The PDK used here is IHP SG13G2 with a modified .lib file: the timing, capacitance and power values were changed, while the .lef, .gds and wire RC files are unchanged. All results below are for the modified .lib, and differ from what the original PDK gives.

$ cat config.mk
export PLATFORM = ihp-sg13g2
export DESIGN_NAME = wb_lsu_master
export DESIGN_NICKNAME = d
export VERILOG_FILES = /design/src/rtl/core_pkg.sv /design/src/rtl/wb_lsu_lane.sv /design/src/rtl/wb_lsu_master.sv
export SDC_FILE = /design/constraint.sdc
export NUM_CORES = 1
export LEC_CHECK = 0
export ABC_AREA = 1
export BUFFER_PORTS_ARGS = -buffer_cell sg13g2_buf_2
export CAP_MARGIN = 20
export CORE_MARGIN = 22
export CORE_UTILIZATION = 50
export DETAILED_ROUTE_END_ITERATION = 10
export LIB_FILES = /design/modified/sg13g2_stdcell_typ_1p20V_25C.lib
export PLACE_DENSITY = 0.77
export SLEW_MARGIN = 20
export SYNTH_ARGS = -nofsm -noshare
export SYNTH_HDL_FRONTEND = slang
export SYNTH_HIERARCHICAL = 1
export SYNTH_SLANG_ARGS = --single-unit
$ cat constraint.sdc
create_clock -name i_clk -period 2.95 [get_ports i_clk]
set_clock_uncertainty 0.05 [all_clocks]
set_input_delay 0.885 -clock i_clk [delete_from_list [all_inputs] [get_ports i_clk]]
set_output_delay 0.885 -clock i_clk [all_outputs]
set_load 0.02 [all_outputs]
$ cat src/rtl/core_pkg.sv
// rtl/core_pkg.sv - shared LSU funct3 codes, state enum and request legality check
package core_pkg;

  localparam logic [2:0] F3_B  = 3'b000;
  localparam logic [2:0] F3_H  = 3'b001;
  localparam logic [2:0] F3_W  = 3'b010;
  localparam logic [2:0] F3_BU = 3'b100;
  localparam logic [2:0] F3_HU = 3'b101;

  typedef enum logic [1:0] {
    LSU_IDLE,
    LSU_REQ,
    LSU_WAIT,
    LSU_RESP
  } lsu_state_e;

  // True when a request must be refused without touching the bus.
  function automatic logic lsu_bad_req(input logic we, input logic [2:0] f3,
                                       input logic [1:0] off);
    logic bad;
    bad = 1'b0;
    case (f3)
      F3_B, F3_BU: bad = 1'b0;
      F3_H, F3_HU: bad = off[0];
      F3_W:        bad = (off != 2'b00);
      default:     bad = 1'b1;
    endcase
    if (we && f3[2]) bad = 1'b1;
    return bad;
  endfunction

endpackage

$ cat src/rtl/wb_lsu_lane.sv
// rtl/wb_lsu_lane.sv - byte-lane select, store replication and load extract/extend
module wb_lsu_lane
  import core_pkg::*;
(
  input  logic [2:0]  i_funct3,
  input  logic [1:0]  i_byte_off,
  input  logic [31:0] i_wdata,
  input  logic [31:0] i_rdata,
  output logic [3:0]  o_sel,
  output logic [31:0] o_wdata,
  output logic [31:0] o_rdata
);

  logic [31:0] shifted;
  logic        sext;

  always_comb begin
    shifted = i_rdata >> {i_byte_off, 3'b000};
    sext    = ~i_funct3[2];
    o_sel   = 4'b1111;
    o_wdata = i_wdata;
    o_rdata = shifted;
    case (i_funct3[1:0])
      2'b00: begin
        o_sel   = 4'b0001 << i_byte_off;
        o_wdata = {4{i_wdata[7:0]}};
        o_rdata = {{24{shifted[7] & sext}}, shifted[7:0]};
      end
      2'b01: begin
        o_sel   = i_byte_off[1] ? 4'b1100 : 4'b0011;
        o_wdata = {2{i_wdata[15:0]}};
        o_rdata = {{16{shifted[15] & sext}}, shifted[15:0]};
      end
      default: ;
    endcase
  end

endmodule

$ cat src/rtl/wb_lsu_master.sv
// rtl/wb_lsu_master.sv - single-beat pipelined Wishbone master for the load/store unit
module wb_lsu_master
  import core_pkg::*;
#(
  parameter int XLEN    = 32,
  parameter int TIMEOUT = 255
) (
  input  logic            i_clk,
  input  logic            i_reset,
  input  logic            i_req_valid,
  output logic            o_req_ready,
  input  logic            i_req_we,
  input  logic [2:0]      i_req_funct3,
  input  logic [XLEN-1:0] i_req_addr,
  input  logic [XLEN-1:0] i_req_wdata,
  output logic            o_resp_valid,
  output logic [XLEN-1:0] o_resp_rdata,
  output logic            o_resp_err,
  output logic            o_wb_cyc,
  output logic            o_wb_stb,
  output logic            o_wb_we,
  output logic [XLEN-3:0] o_wb_addr,
  output logic [XLEN-1:0] o_wb_data,
  output logic [3:0]      o_wb_sel,
  input  logic [XLEN-1:0] i_wb_data,
  input  logic            i_wb_stall,
  input  logic            i_wb_ack,
  input  logic            i_wb_err
);

  localparam logic [7:0] TO_LAST = 8'(TIMEOUT - 1);

  lsu_state_e      state_q, state_d;
  logic            we_q, we_d;
  logic [2:0]      f3_q, f3_d;
  logic [1:0]      off_q, off_d;
  logic [7:0]      cnt_q, cnt_d;
  logic            cyc_q, cyc_d;
  logic            stb_q, stb_d;
  logic            wb_we_q, wb_we_d;
  logic [XLEN-3:0] wb_addr_q, wb_addr_d;
  logic [XLEN-1:0] wb_data_q, wb_data_d;
  logic [3:0]      sel_q, sel_d;
  logic [XLEN-1:0] rdata_q, rdata_d;
  logic            err_q, err_d;

  logic [2:0]      lane_f3;
  logic [1:0]      lane_off;
  logic [3:0]      lane_sel;
  logic [XLEN-1:0] lane_wdata;
  logic [XLEN-1:0] lane_rdata;

  // Store lanes come from the live request at accept; load extract uses the latched request.
  assign lane_f3  = (state_q == LSU_IDLE) ? i_req_funct3    : f3_q;
  assign lane_off = (state_q == LSU_IDLE) ? i_req_addr[1:0] : off_q;

  wb_lsu_lane u_lane (
    .i_funct3   (lane_f3),
    .i_byte_off (lane_off),
    .i_wdata    (i_req_wdata),
    .i_rdata    (i_wb_data),
    .o_sel      (lane_sel),
    .o_wdata    (lane_wdata),
    .o_rdata    (lane_rdata)
  );

  always_ff @(posedge i_clk) begin
    if (i_reset) begin
      state_q   <= LSU_IDLE;
      we_q      <= 1'b0;
      f3_q      <= 3'b000;
      off_q     <= 2'b00;
      cnt_q     <= 8'd0;
      cyc_q     <= 1'b0;
      stb_q     <= 1'b0;
      wb_we_q   <= 1'b0;
      wb_addr_q <= '0;
      wb_data_q <= '0;
      sel_q     <= 4'b0000;
      rdata_q   <= '0;
      err_q     <= 1'b0;
    end else begin
      state_q   <= state_d;
      we_q      <= we_d;
      f3_q      <= f3_d;
      off_q     <= off_d;
      cnt_q     <= cnt_d;
      cyc_q     <= cyc_d;
      stb_q     <= stb_d;
      wb_we_q   <= wb_we_d;
      wb_addr_q <= wb_addr_d;
      wb_data_q <= wb_data_d;
      sel_q     <= sel_d;
      rdata_q   <= rdata_d;
      err_q     <= err_d;
    end
  end

  always_comb begin
    state_d   = state_q;
    we_d      = we_q;
    f3_d      = f3_q;
    off_d     = off_q;
    cnt_d     = cnt_q;
    cyc_d     = cyc_q;
    stb_d     = stb_q;
    wb_we_d   = wb_we_q;
    wb_addr_d = wb_addr_q;
    wb_data_d = wb_data_q;
    sel_d     = sel_q;
    rdata_d   = rdata_q;
    err_d     = err_q;
    case (state_q)
      LSU_IDLE: begin
        if (i_req_valid) begin
          we_d    = i_req_we;
          f3_d    = i_req_funct3;
          off_d   = i_req_addr[1:0];
          rdata_d = '0;
          if (lsu_bad_req(i_req_we, i_req_funct3, i_req_addr[1:0])) begin
            state_d = LSU_RESP;
            err_d   = 1'b1;
          end else begin
            state_d   = LSU_REQ;
            err_d     = 1'b0;
            cnt_d     = 8'd0;
            cyc_d     = 1'b1;
            stb_d     = 1'b1;
            wb_we_d   = i_req_we;
            wb_addr_d = i_req_addr[XLEN-1:2];
            wb_data_d = i_req_we ? lane_wdata : '0;
            sel_d     = lane_sel;
          end
        end
      end
      LSU_REQ, LSU_WAIT: begin
        if (i_wb_ack || i_wb_err) begin
          state_d = LSU_RESP;
          cyc_d   = 1'b0;
          stb_d   = 1'b0;
          err_d   = i_wb_err;
          rdata_d = (i_wb_err || we_q) ? '0 : lane_rdata;
        end else if (cnt_q == TO_LAST) begin
          state_d = LSU_RESP;
          cyc_d   = 1'b0;
          stb_d   = 1'b0;
          err_d   = 1'b1;
          rdata_d = '0;
        end else begin
          cnt_d = cnt_q + 8'd1;
          if (state_q == LSU_REQ && !i_wb_stall) begin
            state_d = LSU_WAIT;
            stb_d   = 1'b0;
          end
        end
      end
      LSU_RESP: state_d = LSU_IDLE;
      default:  state_d = LSU_IDLE;
    endcase
  end

  assign o_req_ready  = (state_q == LSU_IDLE);
  assign o_resp_valid = (state_q == LSU_RESP);
  assign o_resp_rdata = rdata_q;
  assign o_resp_err   = err_q;
  assign o_wb_cyc     = cyc_q;
  assign o_wb_stb     = stb_q;
  assign o_wb_we      = wb_we_q;
  assign o_wb_addr    = wb_addr_q;
  assign o_wb_data    = wb_data_q;
  assign o_wb_sel     = sel_q;

endmodule

$ cat ihp-sg13g2_excerpts/config.mk
# From ihp-sg13g2/config.mk (excerpt)
# The design's config.mk overrides what is set with ?=.
export DONT_USE_CELLS += \
sg13g2_lgcp_1 \
sg13g2_sighold \
sg13g2_slgcp_1 \
sg13g2_dfrbp_2
export CORE_MARGIN ?= 17.5
export PLACE_DENSITY ?= 0.65
export MIN_ROUTING_LAYER    ?= Metal2
export MAX_ROUTING_LAYER    ?= Metal5
$ cat ihp-sg13g2_excerpts/tech.lef
# From ihp-sg13g2/lef/sg13g2_tech.lef (excerpt)
LAYER Metal1
  TYPE ROUTING ;
  DIRECTION HORIZONTAL ;
  PITCH 0.42 ;
  WIDTH 0.16 ;
END Metal1
LAYER Metal2
  TYPE ROUTING ;
  DIRECTION VERTICAL ;
  PITCH 0.48 ;
  WIDTH 0.20 ;
END Metal2
LAYER Metal3
  TYPE ROUTING ;
  DIRECTION HORIZONTAL ;
  PITCH 0.42 ;
  WIDTH 0.20 ;
END Metal3
LAYER Metal4
  TYPE ROUTING ;
  DIRECTION VERTICAL ;
  PITCH 0.48 ;
  WIDTH 0.20 ;
END Metal4
LAYER Metal5
  TYPE ROUTING ;
  DIRECTION HORIZONTAL ;
  PITCH 0.42 ;
  WIDTH 0.20 ;
END Metal5
# From ihp-sg13g2/lef/sg13g2_stdcell.lef (excerpt)
SITE CoreSite
  CLASS CORE ;
  SIZE 0.48 BY 3.78 ;
END CoreSite
$ cat ihp-sg13g2_excerpts/setRC.tcl
# From ihp-sg13g2/setRC.tcl (excerpt)
# Resistance in kohm and capacitance in pF, per um of wire. Final timing uses extracted values instead.
set_layer_rc -layer Metal2 -resistance 2.53519E-03 -capacitance 1.69121E-04
set_layer_rc -layer Metal3 -resistance 1.54329E-03 -capacitance 1.82832E-04
set_layer_rc -layer Metal4 -resistance 6.31424E-04 -capacitance 1.66454E-04
set_layer_rc -layer Metal5 -resistance 6.84051E-04 -capacitance 8.57431E-05
set_wire_rc -signal -resistance 2.07259E-03 -capacitance 1.73072E-04
set_wire_rc -clock -resistance 2.48603E-03 -capacitance 1.44812E-04
$ cat ihp-sg13g2_excerpts/modified/cells.lib
/* Modified .lib (not the original IHP SG13G2 values) */
/* Excerpt of the modified library that the flow read. It holds, for a selection of cell families,
   the type with the most instances after synthesis of run 1. Some cells of the worst setup path
   after synthesis of run 1 are included. Delay tables are given for some arcs of that path, cut to
   the rows and columns near its slews and loads. The other tables are samples, cut to their first
   index points. Other cells, attributes and tables are omitted. */
/* /design/modified/sg13g2_stdcell_typ_1p20V_25C.lib (modified) */
library (sg13g2_stdcell_typ_1p20V_25C) {
  delay_model : table_lookup;
  capacitive_load_unit (1,pf);
  leakage_power_unit : "1pW";
  time_unit : "1ns";
  voltage_unit : "1V";
  nom_voltage : 1.2;
  power_lut_template (POWER_7x7ds1) {
    variable_1 : input_transition_time;
    variable_2 : total_output_net_capacitance;
  }
  lu_table_template (TIMING_DELAY_7x7ds1) {
    variable_1 : input_net_transition;
    variable_2 : total_output_net_capacitance;
  }
  power_lut_template (passive_POWER_7x1ds1) {
    variable_1 : input_transition_time;
  }
  cell (sg13g2_a21oi_1) {
    area : 9.072;
    cell_leakage_power : 138.517;
    pin (Y) {
      direction : "output";
      function : "!((A1*A2)+B1)";
      max_capacitance : 0.3;
      timing () {
        related_pin : "A1";
        timing_sense : negative_unate;
        timing_type : combinational;
        cell_fall (TIMING_DELAY_7x7ds1) {
          index_1 ("0.0186, 0.0966, 0.174");
          index_2 ("0.001, 0.0234, 0.039");
          values ( \
            "0.0323795, 0.110107, 0.162608", \
            "0.0562787, 0.144555, 0.197531", \
            "0.0712304, 0.174854, 0.230776" \
          );
        }
      }
    }
    pin (A1) {
      direction : "input";
      capacitance : 0.00301392;
      rise_capacitance : 0.00298592;
      fall_capacitance : 0.00304192;
    }
    pin (A2) {
      direction : "input";
      capacitance : 0.00304949;
      rise_capacitance : 0.00309582;
      fall_capacitance : 0.00300316;
    }
    pin (B1) {
      direction : "input";
      capacitance : 0.00287829;
      rise_capacitance : 0.0029488;
      fall_capacitance : 0.00280779;
    }
  }
  cell (sg13g2_buf_1) {
    area : 7.2576;
    cell_leakage_power : 88.2536;
    pin (X) {
      direction : "output";
      function : "A";
      max_capacitance : 0.3;
    }
    pin (A) {
      direction : "input";
      capacitance : 0.00289714;
      rise_capacitance : 0.00293469;
      fall_capacitance : 0.00285958;
    }
  }
  cell (sg13g2_buf_8) {
    area : 23.5872;
    pin (X) {
      direction : "output";
      function : "A";
      max_capacitance : 2.4;
      timing () {
        related_pin : "A";
        timing_sense : positive_unate;
        timing_type : combinational;
        cell_fall (TIMING_DELAY_7x7ds1) {
          index_1 ("0.0186, 0.0966, 0.174");
          index_2 ("0.001, 0.1872");
          values ( \
            "0.0567367, 0.115726", \
            "0.0901782, 0.150256", \
            "0.112443, 0.174469" \
          );
        }
      }
    }
    pin (A) {
      direction : "input";
      capacitance : 0.0109642;
      rise_capacitance : 0.0111473;
      fall_capacitance : 0.0107811;
    }
  }
  cell (sg13g2_dfrbpq_1) {
    area : 48.9888;
    cell_leakage_power : 801.51;
    pin (Q) {
      direction : "output";
      function : "IQ";
      max_capacitance : 0.3;
      timing () {
        related_pin : "CLK";
        timing_sense : non_unate;
        timing_type : rising_edge;
        cell_rise (TIMING_DELAY_7x7ds1) {
          index_1 ("0.0186, 0.0966, 0.174");
          index_2 ("0.001, 0.0234, 0.039");
          values ( \
            "0.135991, 0.192754, 0.230439", \
            "0.168678, 0.225941, 0.263727", \
            "0.19101, 0.248168, 0.285944" \
          );
        }
      }
    }
    pin (CLK) {
      direction : "input";
      capacitance : 0.00279738;
      rise_capacitance : 0.00299904;
      fall_capacitance : 0.0025621;
      internal_power () {
        rise_power (passive_POWER_7x1ds1) {
          index_1 ("0.0186, 0.0966, 0.174");
          values ( \
            "0.0166807, 0.0160974, 0.0161372" \
          );
        }
      }
    }
    pin (D) {
      direction : "input";
      capacitance : 0.00143382;
      rise_capacitance : 0.00142363;
      fall_capacitance : 0.00144402;
    }
    pin (RESET_B) {
      direction : "input";
      capacitance : 0.00513753;
      rise_capacitance : 0.00514756;
      fall_capacitance : 0.00512916;
    }
    ff (IQ,IQN) {
      clear : "RESET_B'";
      clocked_on : "CLK";
      next_state : "D";
    }
  }
  cell (sg13g2_inv_1) {
    area : 5.4432;
    cell_leakage_power : 52.9227;
    pin (Y) {
      direction : "output";
      function : "!(A)";
      max_capacitance : 0.3;
      timing () {
        related_pin : "A";
        timing_sense : negative_unate;
        timing_type : combinational;
        cell_rise (TIMING_DELAY_7x7ds1) {
          index_1 ("0.0186, 0.0966, 0.174");
          index_2 ("0.001, 0.0234, 0.039");
          values ( \
            "0.0205647, 0.0848969, 0.128137", \
            "0.0398334, 0.127379, 0.172342", \
            "0.0494593, 0.16103, 0.211237" \
          );
        }
      }
    }
    pin (A) {
      direction : "input";
      capacitance : 0.00309685;
      rise_capacitance : 0.00315274;
      fall_capacitance : 0.00304097;
    }
  }
  cell (sg13g2_mux2_1) {
    area : 18.144;
    cell_leakage_power : 236.485;
    pin (X) {
      direction : "output";
      function : "(!S*A0)+(S*A1)";
      max_capacitance : 0.3;
      timing () {
        related_pin : "A0";
        timing_sense : positive_unate;
        timing_type : combinational;
        cell_rise (TIMING_DELAY_7x7ds1) {
          index_1 ("0.0186, 0.0966, 0.174");
          index_2 ("0.001, 0.0234");
          values ( \
            "0.0412141, 0.0780547", \
            "0.0597405, 0.0967547", \
            "0.0723476, 0.109828" \
          );
        }
      }
    }
    pin (A0) {
      direction : "input";
      capacitance : 0.0040318;
      rise_capacitance : 0.00409336;
      fall_capacitance : 0.00397022;
    }
    pin (A1) {
      direction : "input";
      capacitance : 0.00418268;
      rise_capacitance : 0.00424401;
      fall_capacitance : 0.00412136;
    }
    pin (S) {
      direction : "input";
      capacitance : 0.00732295;
      rise_capacitance : 0.00739006;
      fall_capacitance : 0.00725584;
    }
  }
  cell (sg13g2_nand2_1) {
    area : 7.2576;
    cell_leakage_power : 119.431;
    pin (Y) {
      direction : "output";
      function : "!(A*B)";
      max_capacitance : 0.3;
      internal_power () {
        related_pin : "B";
        rise_power (POWER_7x7ds1) {
          index_1 ("0.0186, 0.0966");
          index_2 ("0.001, 0.0234, 0.039");
          values ( \
            "0.0017647, 0.00189817, 0.00187584", \
            "0.00162669, 0.00177502, 0.00177972" \
          );
        }
      }
    }
    pin (A) {
      direction : "input";
      capacitance : 0.0031168;
      rise_capacitance : 0.00316185;
      fall_capacitance : 0.00307176;
    }
    pin (B) {
      direction : "input";
      capacitance : 0.00321637;
      rise_capacitance : 0.00334371;
      fall_capacitance : 0.00308902;
    }
  }
  cell (sg13g2_nand2_2) {
    area : 10.8864;
    pin (Y) {
      direction : "output";
      function : "!(A*B)";
      max_capacitance : 0.6;
      timing () {
        related_pin : "B";
        timing_sense : negative_unate;
        timing_type : combinational;
        cell_fall (TIMING_DELAY_7x7ds1) {
          index_1 ("0.0186, 0.0966");
          index_2 ("0.001, 0.0468, 0.078");
          values ( \
            "0.0301858, 0.119867, 0.179709", \
            "0.0516199, 0.153138, 0.213625" \
          );
        }
      }
    }
    pin (A) {
      direction : "input";
      capacitance : 0.00603895;
      rise_capacitance : 0.00613896;
      fall_capacitance : 0.00593895;
    }
    pin (B) {
      direction : "input";
      capacitance : 0.00617018;
      rise_capacitance : 0.00642849;
      fall_capacitance : 0.00591187;
    }
  }
  cell (sg13g2_nor2_1) {
    area : 7.2576;
    cell_leakage_power : 118.581;
    pin (Y) {
      direction : "output";
      function : "!(A+B)";
      max_capacitance : 0.3;
      internal_power () {
        related_pin : "B";
        rise_power (POWER_7x7ds1) {
          index_1 ("0.0186, 0.0966");
          index_2 ("0.001, 0.0234");
          values ( \
            "0.00264085, 0.00313479", \
            "0.00254223, 0.00283533" \
          );
        }
      }
    }
    pin (A) {
      direction : "input";
      capacitance : 0.00340556;
      rise_capacitance : 0.00337364;
      fall_capacitance : 0.00343748;
    }
    pin (B) {
      direction : "input";
      capacitance : 0.00326935;
      rise_capacitance : 0.0033519;
      fall_capacitance : 0.00318678;
    }
  }
  cell (sg13g2_nor2b_2) {
    area : 12.7008;
    pin (Y) {
      direction : "output";
      function : "!(A+!B_N)";
      max_capacitance : 0.6;
      timing () {
        related_pin : "B_N";
        timing_sense : positive_unate;
        timing_type : combinational;
        cell_rise (TIMING_DELAY_7x7ds1) {
          index_1 ("0.0186, 0.0966, 0.174");
          index_2 ("0.001, 0.0468");
          values ( \
            "0.0487055, 0.132669", \
            "0.0722821, 0.156319", \
            "0.0879346, 0.172463" \
          );
        }
      }
    }
    pin (A) {
      direction : "input";
      capacitance : 0.00635225;
      rise_capacitance : 0.00652734;
      fall_capacitance : 0.00617717;
    }
    pin (B_N) {
      direction : "input";
      capacitance : 0.00300213;
      rise_capacitance : 0.00305202;
      fall_capacitance : 0.00295223;
    }
  }
  cell (sg13g2_o21ai_1) {
    area : 9.072;
    cell_leakage_power : 130.439;
    pin (Y) {
      direction : "output";
      function : "!((A1+A2)*B1)";
      max_capacitance : 0.3;
      timing () {
        related_pin : "A1";
        timing_sense : negative_unate;
        timing_type : combinational;
        cell_rise (TIMING_DELAY_7x7ds1) {
          index_1 ("0.0186, 0.0966, 0.174");
          index_2 ("0.001, 0.0234");
          values ( \
            "0.0481259, 0.161011", \
            "0.0686508, 0.184343", \
            "0.0819965, 0.204311" \
          );
        }
      }
    }
    pin (A1) {
      direction : "input";
      capacitance : 0.00394471;
      rise_capacitance : 0.00405309;
      fall_capacitance : 0.00383634;
    }
    pin (A2) {
      direction : "input";
      capacitance : 0.0039085;
      rise_capacitance : 0.00412722;
      fall_capacitance : 0.00368978;
    }
    pin (B1) {
      direction : "input";
      capacitance : 0.00375527;
      rise_capacitance : 0.00386056;
      fall_capacitance : 0.00364998;
    }
  }
  cell (sg13g2_tiehi) {
    area : 7.2576;
    cell_leakage_power : 62.7114;
    pin (L_HI) {
      direction : "output";
      function : "1";
    }
  }
}
(results with the modified .lib)
* Word level (Yosys, flattened, before mapping) *
Cells that the tools add are included.

cells by class
  add/subtract/negate cells = 1
  eq/ne operators = 15
  shift operators = 2
  muxes and demuxes = 41
  bitwise gates (word level) = 4
  reductions and logical operators = 20

operator list
  operator               count
  $pmux W32 S2           3
  $mux W32               5
  $mux W8                4
  $shr A32 B5 Y32        1
  $pmux W8 S2            1
  $mux W1                14
  $mux W2                6
  $add A8 B1 Y8 const B  1
  $eq A8 B8 Y1 const B   1
  $ne A2 B2 Y1 const B   4
  $pmux W4 S2            1
  $reduce_and A4 Y1      2
  $eq A3 B3 Y1 const B   2
  $pmux W1 S2            3
  $pmux W2 S3            1
  $reduce_and A3 Y1      2
  $reduce_or A2 Y1       3
  $reduce_and A5 Y1      1
  $eq A2 B1 Y1 const B   2
  $eq A2 B2 Y1 const B   2
  $logic_not A2 Y1       2
  $mux W4                1
  $ne A4 B4 Y1 const B   1
  $reduce_and A2 Y1      2
  13 further kinds       18

word-level totals
  flip-flop bits (word level) = 118
  input port bits = 106
  output and inout port bits = 104
  word-level logic and storage cells = 96

* Depth between registers and ports, before layout *
Gate-level depths: netlist of run 1.

  depth after elaboration = 9
  gate-level depth with buffers = 16

* Modules after synthesis *
The synthesis of run 1 kept the hierarchy.

modules (own cells, without submodules)
  module         instances  cells each  area each (um^2)  seq. area each (um^2)
  wb_lsu_master  1          580         10105.0           5780.7
  wb_lsu_lane    1          259         2182.6            0.0

* Worst setup path after synthesis of run 1 *
No wires, ideal clock.

  path type = in2reg
  start = input i_req_funct3[1]
  end = register rdata_q[24], in the netlist o_resp_rdata[24]
  setup time = 0.108 ns
  arrival = 1.634 ns
  data required time = 2.792 ns
  slack = 1.158 ns
  stages on the path = 12
  path buffers = 2
  path through = inv_1 a21oi_1 buf_8 nor2_2 inv_4 nor2_2 nor2b_2 nor2_2 buf_8 nand2_2 nand2_2 a21oi_2

between the ends
  cells in the longest elaborated chain, start to end = 6
  elaborated cells on any way between the ends = 7
  those cells by class = eq/ne: 1; mux: 5; reduce/logical: 1

RTL lines
  item                                                     line                  RTL
  start: declaration                                       wb_lsu_master.sv:13   input logic [2:0] i_req_funct3,
  $mux W3 (*)                                              wb_lsu_master.sv:54   assign lane_f3 = (state_q == LSU_IDLE) ? i_req_funct3 : f3_q;
  via lane_f3[1]                                           wb_lsu_master.sv:47   logic [2:0] lane_f3;
  $eq A2 B1 Y1 / $logic_not A2 Y1 (equally long branches)  wb_lsu_lane.sv:23     case (i_funct3[1:0])
  $pmux W32 S2 (*)                                         wb_lsu_lane.sv:23
  via lane_rdata[24]                                       wb_lsu_master.sv:51   logic [XLEN-1:0] lane_rdata;
  $mux W32 (*)                                             wb_lsu_master.sv:142  rdata_d = (i_wb_err || we_q) ? '0 : lane_rdata;
  $mux W32 (*)                                             wb_lsu_master.sv:137  if (i_wb_ack || i_wb_err) begin
  $pmux W32 S2 (*)                                         wb_lsu_master.sv:113  case (state_q)
  end signal: assignment                                   wb_lsu_master.sv:94   rdata_q <= rdata_d;
  end: declaration                                         wb_lsu_master.sv:44   logic [XLEN-1:0] rdata_q, rdata_d;

Mark *: on every way through the listed nets, which the timed path passes. The rest lies on a longest branch.
A chain may end at the register's enable or synchronous reset.

* Worst setup path after layout of run 1 *
  start = input i_req_funct3[1]
  end = register rdata_q[29], in the netlist o_resp_rdata[29]

The elaborated chain is that of the path after synthesis.

* Use of the excerpt's cells after synthesis of run 1 *
instances and area
  library cell      count  total area (um^2)
  nor2_1            173    1255.6
  dfrbpq_1          118    5780.7
  nand2_1           115    834.6
  inv_1             70     381.0
  a21oi_1           45     408.2
  nand2_2           42     457.2
  o21ai_1           27     244.9
  buf_1             26     188.7
  buf_8             23     542.5
  mux2_1            3      54.4
  nor2b_2           1      12.7
  tiehi             1      7.3
  other types (15)  195    2119.7
  total             839    12287.6

* Worst setup path after synthesis of run 1, arc by arc *
No wires, ideal clock.

launch
  path type = in2reg
  arrival at the input port = 0.8850 ns

arc by arc
  library cell  arc     transitions  input slew (ns)  output load (pF)  arc delay (ns)
  inv_1         A->Y    fall->rise   0.0000           0.0064            0.0300
  a21oi_1       A1->Y   rise->fall   0.0302           0.0108            0.0706
  buf_8         A->X    fall->fall   0.0823           0.0313            0.0938
  nor2_2        A->Y    fall->rise   0.0264           0.0363            0.0910
  inv_4         A->Y    rise->fall   0.1026           0.0333            0.0632
  nor2_2        B->Y    fall->rise   0.0452           0.0030            0.0277
  nor2b_2       B_N->Y  rise->rise   0.0226           0.0333            0.1092
  nor2_2        B->Y    rise->fall   0.0948           0.0292            0.0586
  buf_8         A->X    fall->fall   0.0409           0.0594            0.0849
  nand2_2       A->Y    fall->rise   0.0343           0.0064            0.0293
  nand2_2       B->Y    rise->fall   0.0337           0.0060            0.0444
  a21oi_2       A2->Y   fall->rise   0.0316           0.0014            0.0466

at the end point
  arrival = 1.6344 ns
  data required time = 2.7921 ns
  slack = 1.1577 ns

(results with the modified .lib)
==> results of run 1 <==
==> worst reg2reg max path: cells and delay by family (launching register included) <==
| kind | cells | stage delay [ps] |
|---|---|---|
| buffers and inverters | 4 | 560 |
| and+or+nand+nor | 9 | 560 |
| AOI/OAI and AO/OA | 2 | 240 |
| DFF | 1 | 190 |
==> power by group through the flow <==
stage / clock (mW) / combinational (mW) / sequential (mW)
after floorplan: 0 / 1.25 / 3.70
after global placement: 0 / 1.55 / 3.65
after detailed placement: 0 / 1.57 / 3.65
after CTS: 2.28 / 1.59 / 3.63
after global routing: 2.36 / 1.77 / 3.64
final: 2.26 / 1.60 / 3.63
==> sequential cells by signal, summed over array words and instances (netlist names), 2 cells and up <==
name          count
o_wb_data        32
o_wb_sel          4
o_wb_addr        30
state_q           2
f3_q              3
o_resp_rdata     32
off_q             2
cnt_q             8
==> cells in the mapped netlist <==
library cell / number
nand2_2: 42
buf_2: 5
a22oi_1: 36
mux2_1: 3
tiehi: 1
inv_8: 2
buf_1: 26
inv_2: 5
nand3_1: 14
nor2_1: 173
nor4_1: 1
o21ai_1: 27
dfrbpq_1: 118
nor3_2: 2
inv_1: 70
buf_4: 6
a21oi_2: 30
inv_4: 1
nor2b_2: 1
nor3_1: 46
buf_8: 23
nor2_2: 19
nand2_1: 115
a21oi_1: 45
nor2b_1: 15
nand2b_1: 5
nand3b_1: 8
==> metrics by stage <==
step | hold slack [ps] | area (sq um)
after floorplan | 171.4 | 13140
final | 185.6 | 16280
after detailed placement | 179.8 | 14700
after CTS | 186.3 | 16280
after global placement | 177.3 | 14700
after global routing | 196.5 | 16280
==> cell type report <==
type                       instances  area share, %
clock buffer                      59          9.688
inverter                          78          2.854
multi-input combinational        582          31.78
sequential                       118          35.52
tie                              118          5.262
timing repair buffer             281          14.89
==> cell families (layout without fill, tap and decap cells) <==
family | after synthesis | in the layout
flip-flops | 118 | 118
AO/OA/AOI/OAI | 138 | 138
multiplexers | 3 | 3
other | 1 | 118
AND/OR/NAND/NOR | 441 | 441
buffers and inverters | 138 | 418
==> how the worst min path moves through the flow <==
stage	start	end	cells after the start	slack [ps]
floorplan	cnt_q[7]$_SDFFE_PP0P_	cnt_q[7]$_SDFFE_PP0P_	2	170
global placement	o_wb_cyc$_SDFFE_PP0P_	o_wb_cyc$_SDFFE_PP0P_	2	180
detailed placement	o_wb_addr[19]$_SDFFE_PP0P_	o_wb_addr[19]$_SDFFE_PP0P_	2	180
CTS	o_wb_addr[19]$_SDFFE_PP0P_	o_wb_addr[19]$_SDFFE_PP0P_	2	190
global route	o_wb_addr[28]$_SDFFE_PP0P_	o_wb_addr[28]$_SDFFE_PP0P_	2	200
finish	o_wb_addr[25]$_SDFFE_PP0P_	o_wb_addr[25]$_SDFFE_PP0P_	2	190
==> routing by layer <==
layer / track usage (%) / routed length, microns / up-vias
Metal5: 0 / 5 / -
Metal4: 0.05604 / 974 / 2
Metal3: 15.14 / 12870 / 158
Metal2: 24.58 / 15400 / 2837
Metal1: - / - / 3444
==> flow_metrics.py, run 1 <==
metrics = {
    "timing": {
        "fin_crit_ps": 1904,
        "slew_headroom_pct": 86.25,
        "setup_tns_ps": 0,
        "final-setup-viol-count": 0,
        "tightest_slew_ps": 344.7,
        "grt_setup_unrepaired": "no",
        "max_freq_ghz": 0.5253,
        "slew_violations": 0,
        "min_period_over_period_pct": 64.54,
        "drv_fanout": 1,
        "worst_slack_ps": 1046,
        "hold_viol": 0,
    },
    "clock_tree": {
        "cts_buffers": 49,
        "cts_setup_buffers": 0,
        "cts_tree": "built",
        "clk_pin_slew_ps": 20,
        "clk_latency_ps": 360,
        "cts_root_buf": "buf_8",
        "cts_resized": 0,
        "cts_hold_buffers": 0,
        "htree_levels": 5,
        "clk_path_buf_depth": 3,
        "cts_sinks": 118,
    },
    "power_and_ir_drop": {
        "ir_drop_mv": 26.28,
        "power.total_mw": 7.482,
        "p_switching_mw": 1.799,
        "switching_share_pct": 24.05,
        "power.density_nw_per_um2": 459.7,
        "power_leakage_nw": 665.3,
        "pwr-share-comb_pct": 21.3,
        "seq_power_share_pct": 48.5,
        "clockPowerShare_pct": 30.2,
        "p_int_mw": 5.682,
    },
    "worst_setup_path": {
        "critPathArrivalTime_ps": 2100,
        "worst_r2r_endpoint": "o_resp_rdata[29]$_SDFFE_PP0P_",
        "path_depth": 11,
        "path_delay_family": "buffers and inverters",
        "required_ps": 3150,
        "startpoint_type": "input pin",
        "cp_cell_sequence": "buf_2 -> inv_1 -> a21oi_1 -> buf_1 -> inv_1 -> nor2_2 -> buf_1 -> nand3_1 -> nand2_2 -> nand2_2 -> a21oi_2",
        "path_buf_inv": 5,
        "startpoint": "i_req_funct3[1]",
        "cpMaxStageDelayCell": "buf_1",
        "reg2reg_slack_ps": 1230,
        "cp_max_fo": 8,
        "slowest_delay_ps": 210,
        "end_kind": "register",
        "r2r_cells": 15,
        "crit_type": "in -> reg",
        "crit_end": "o_resp_rdata[29]$_SDFFE_PP0P_",
        "crit-reg2reg-launch": "state_q[1]$_SDFFE_PP0P_",
    },
    "placed_design": {
        "portBuffers": 209,
        "pre_cts_ws_ps": 718.9,
        "place_hpwl_microns": 23690,
        "place.gp.congestion": 0.5995,
        "placed_cells": 1177,
    },
    "floorplanning": {
        "rows": 41,
        "die_area_sq_um": 40310,
        "start_util_pct": 50.67,
        "coreArea_sq_um": 24250,
        "die_x_microns": 200.8,
        "chipHeight_microns": 200.8,
        "io_pins": 210,
        "taps": 0,
    },
    "synth": {
        "ys_seq_area_share_pct": 47.04,
        "synthMuxAreaShare_pct": 0.4430,
        "synth_seq_cells": 118,
        "syn-mean-instance-area_sq_um": 14.65,
        "synthCells": 839,
        "yosys_warnings": 4,
        "syn_area_sq_um": 12290,
        "synthSimpleGateAreaFrac_pct": 29.61,
        "synth.area.top_cells": "dfrbpq_1, nor2_1, nand2_1",
        "synth_compound_area_share_pct": 12.04,
        "synth_comb_area_leader": "simple AND/OR/NAND/NOR gates",
        "post-synth-top-area-cell": "dfrbpq_1",
        "synth_top_area_share_pct": 47.04,
        "synth-xor-area-share_pct": 0,
        "yosysUniqueCellTypes": 27,
    },
    "finish": {
        "finalNonFillerCells": 1236,
        "num_antenna_cells": 0,
        "nets": 1334,
        "nFillCells": 1250,
        "layout_commonest_cell": "buf_2",
        "utilization_pct": 67.11,
        "multi_input_area_sq_um": 5173,
        "layout-drive-gt1-share_pct": 29.37,
        "final_cell_mix": "buf_2, nor2_1, dfrbpq_1, tiehi, nand2_1",
        "register_area_sq_um": 5781,
        "area_growth_pct": 32.44,
    },
    "global_routing": {
        "grt_pass1_wl_microns": 43810,
        "grt_use_total_pct": 9.677,
        "gr-total-overflow": 0,
        "grt_max_degree": 17,
        "first_global_vias": 6588,
        "antenna_found_initial": 0,
    },
    "detailed_routing": {
        "via_per_inst": 5.211,
        "drt-total-wl_microns": 29250,
        "antenna_left": 0,
        "avgRoutedWirePerCell_microns": 23.67,
        "first_pass_iters": 5,
        "via_count": 6441,
        "drt_iter0_drc": 433,
        "drc_errors": 0,
    },
    "job": {
        "drv_cap": 0,
    },
    "worst_hold_path": {
        "hp-class": "reg -> reg",
    },
    "run_status": {
        "status": "finished with violations",
        "violations": "max-fanout violations",
    },
}
(Power assumes the default switching activity.)
==> inputs of run 2 (changes only) <==
- CORE_UTILIZATION: 50 -> 49
- PLACE_DENSITY: 0.77 -> 0.79
- clock period: 2.95 -> 1.6 ns (I/O delays scaled with it)
(results with the modified .lib)
==> run 2 against run 1 <==
Effect of this change:
- via count grew 0.78%
- the flow still finishes with violations (max-fanout violations)
- combinational power increased by 89%
- largest cell class unchanged
- worst setup slack worse by 900 ps
- critical path type is now reg -> reg
- clock-buffer cell count unchanged
- sequential power up 84%
- cell area is 1.3% higher
==> flow_metrics.py, run 2 (synthesized netlist as in run 1, its figures left out) <==
metrics = {
    "clock_tree": {
        "cts_buffers": 49,
        "htree_levels": 5,
        "clk_path_buf_depth": 3,
        "clk_pin_slew_ps": 20,
        "cts_root_buf": "buf_8",
        "cts_setup_buffers": 0,
        "clk_latency_ps": 360,
        "cts_hold_buffers": 0,
        "cts_tree": "built",
        "cts_resized": 0,
        "cts_sinks": 118,
    },
    "worst_hold_path": {
        "hp-class": "reg -> reg",
    },
    "worst_setup_path": {
        "crit_type": "reg -> reg",
        "slowest_delay_ps": 190,
        "required_ps": 1810,
        "cp_max_fo": 8,
        "path_buf_inv": 5,
        "path_delay_family": "buffers and inverters",
        "cpMaxStageDelayCell": "dfrbpq_1",
        "end_kind": "register",
        "cp_common_cell": "buf_1",
        "reg2reg_slack_ps": 150,
        "startpoint_type": "register",
        "critPathArrivalTime_ps": 1660,
        "cp_cell_sequence": "nor2_2 -> buf_1 -> nand2_1 -> o21ai_1 -> nor2_2 -> buf_1 -> buf_1 -> a21oi_1 -> inv_1 -> a21oi_1 -> nor2_1 -> inv_1 -> nand2_2 -> a21oi_2",
    },
    "job": {
        "drv_cap": 0,
    },
    "global_routing": {
        "first_global_vias": 6655,
        "grt_pass1_wl_microns": 45400,
        "grt_use_total_pct": 9.697,
        "gr-total-overflow": 0,
        "antenna_found_initial": 0,
        "grt_max_degree": 17,
    },
    "detailed_routing": {
        "via_per_inst": 5.176,
        "drt_iter0_drc": 339,
        "via_count": 6491,
        "drc_errors": 0,
        "avgRoutedWirePerCell_microns": 23.80,
        "first_pass_iters": 5,
        "drt-total-wl_microns": 29840,
        "antenna_left": 0,
    },
    "timing": {
        "setup_tns_ps": 0,
        "slew_headroom_pct": 85.67,
        "grt_setup_unrepaired": "no",
        "slew_violations": 0,
        "final-setup-viol-count": 0,
        "tightest_slew_ps": 359.4,
        "drv_fanout": 1,
        "min_period_over_period_pct": 90.69,
        "worst_slack_ps": 148.9,
        "hold_viol": 0,
        "hold_ws_ps": 186.5,
        "max_freq_ghz": 0.6891,
        "fin_crit_ps": 1451,
    },
    "placed_design": {
        "place.gp.congestion": 0.6171,
        "place_hpwl_microns": 24450,
        "placed_cells": 1195,
        "pre_cts_ws_ps": 38.41,
        "portBuffers": 209,
    },
    "floorplanning": {
        "start_util_pct": 50.21,
        "die_area_sq_um": 40950,
        "io_pins": 210,
        "die_x_microns": 202.4,
        "chipHeight_microns": 202.4,
        "taps": 0,
        "rows": 41,
        "coreArea_sq_um": 24470,
    },
    "finish": {
        "layout-drive-gt1-share_pct": 29.90,
        "final_cell_mix": "buf_2, nor2_1, dfrbpq_1, tiehi, nand2_1",
        "utilization_pct": 67.38,
        "nets": 1352,
        "finalNonFillerCells": 1254,
        "area_growth_pct": 34.19,
        "nFillCells": 1263,
        "num_antenna_cells": 0,
        "layout_commonest_cell": "buf_2",
    },
    "power_and_ir_drop": {
        "p_int_mw": 10.55,
        "switching_share_pct": 23.88,
        "power_leakage_nw": 667.0,
        "p_switching_mw": 3.311,
        "power.density_nw_per_um2": 840.6,
        "seq_power_share_pct": 48.3,
        "pwr-share-comb_pct": 21.8,
        "ir_drop_mv": 10.40,
        "clockPowerShare_pct": 29.9,
    },
    "run_status": {
        "violations": "max-fanout violations",
        "status": "finished with violations",
    },
}
==> run 2: cell types whose count changed in the layout (fill, tap and decap cells not counted), sizes merged <==
cell,previous run,this run
buf,340,358
==> run 2: path summary, 6_finish.rpt <==
check | cells after the start | endpoint | from
max | 14 | o_resp_rdata[11]$_SDFFE_PP0P_ | state_q[1]$_SDFFE_PP0P_
min reg2reg | 2 | o_wb_addr[25]$_SDFFE_PP0P_ | o_wb_addr[25]$_SDFFE_PP0P_
min | 2 | o_wb_addr[25]$_SDFFE_PP0P_ | o_wb_addr[25]$_SDFFE_PP0P_
max reg2reg | 14 | o_resp_rdata[11]$_SDFFE_PP0P_ | state_q[1]$_SDFFE_PP0P_
==> run 2: area by class of cell <==
class                   count  area, sq um  area share [%]
repair buffers            299         2640           16.01
clock buffers              59         1577           9.561
inverters                  78        464.5           2.817
multi-input cells         582         5173           31.37
flip-flops and latches    118         5781           35.05
tie cells                 118        856.4           5.193
==> run 2: through the flow <==
| stage | instance area, sq um | total power [mW] |
|---|---|---|
| 2_1_floorplan | 13140 | 9.114 |
| 3_3_place_gp | 14910 | 9.686 |
| 3_5_place_dp | 14910 | 9.731 |
| 4_1_cts | 16490 | 13.90 |
| 5_1_grt | 16490 | 14.42 |
| 6_report | 16490 | 13.86 |
==> run 2: power by group through the flow <==
stage | logic [mW] | registers [mW] | clock network, mW
after detailed placement | 3.00 | 6.74 | 0
final | 3.02 | 6.69 | 4.15
after global placement | 2.96 | 6.73 | 0
after CTS | 3.01 | 6.70 | 4.19
after global routing | 3.35 | 6.71 | 4.35
after floorplan | 2.30 | 6.81 | 0
==> run 2: worst reg2reg max path: stages, from the launching register on <==
cell      delay [ps]
dfrbpq_1         190
nor2_2           100
buf_1            170
nand2_1           70
o21ai_1          120
nor2_2            70
buf_1            130
buf_1            120
a21oi_1           70
inv_1             40
a21oi_1           50
nor2_1            20
inv_1             40
nand2_2           50
a21oi_2           50
==> run 2: layer usage <==
layer	wire, microns	global-route usage [%]	up-vias
Metal2	15470	24.62	2827
Metal1	-	-	3482
Metal3	13000	15.12	180
Metal4	1346	0.1286	2
Metal5	19	0	-
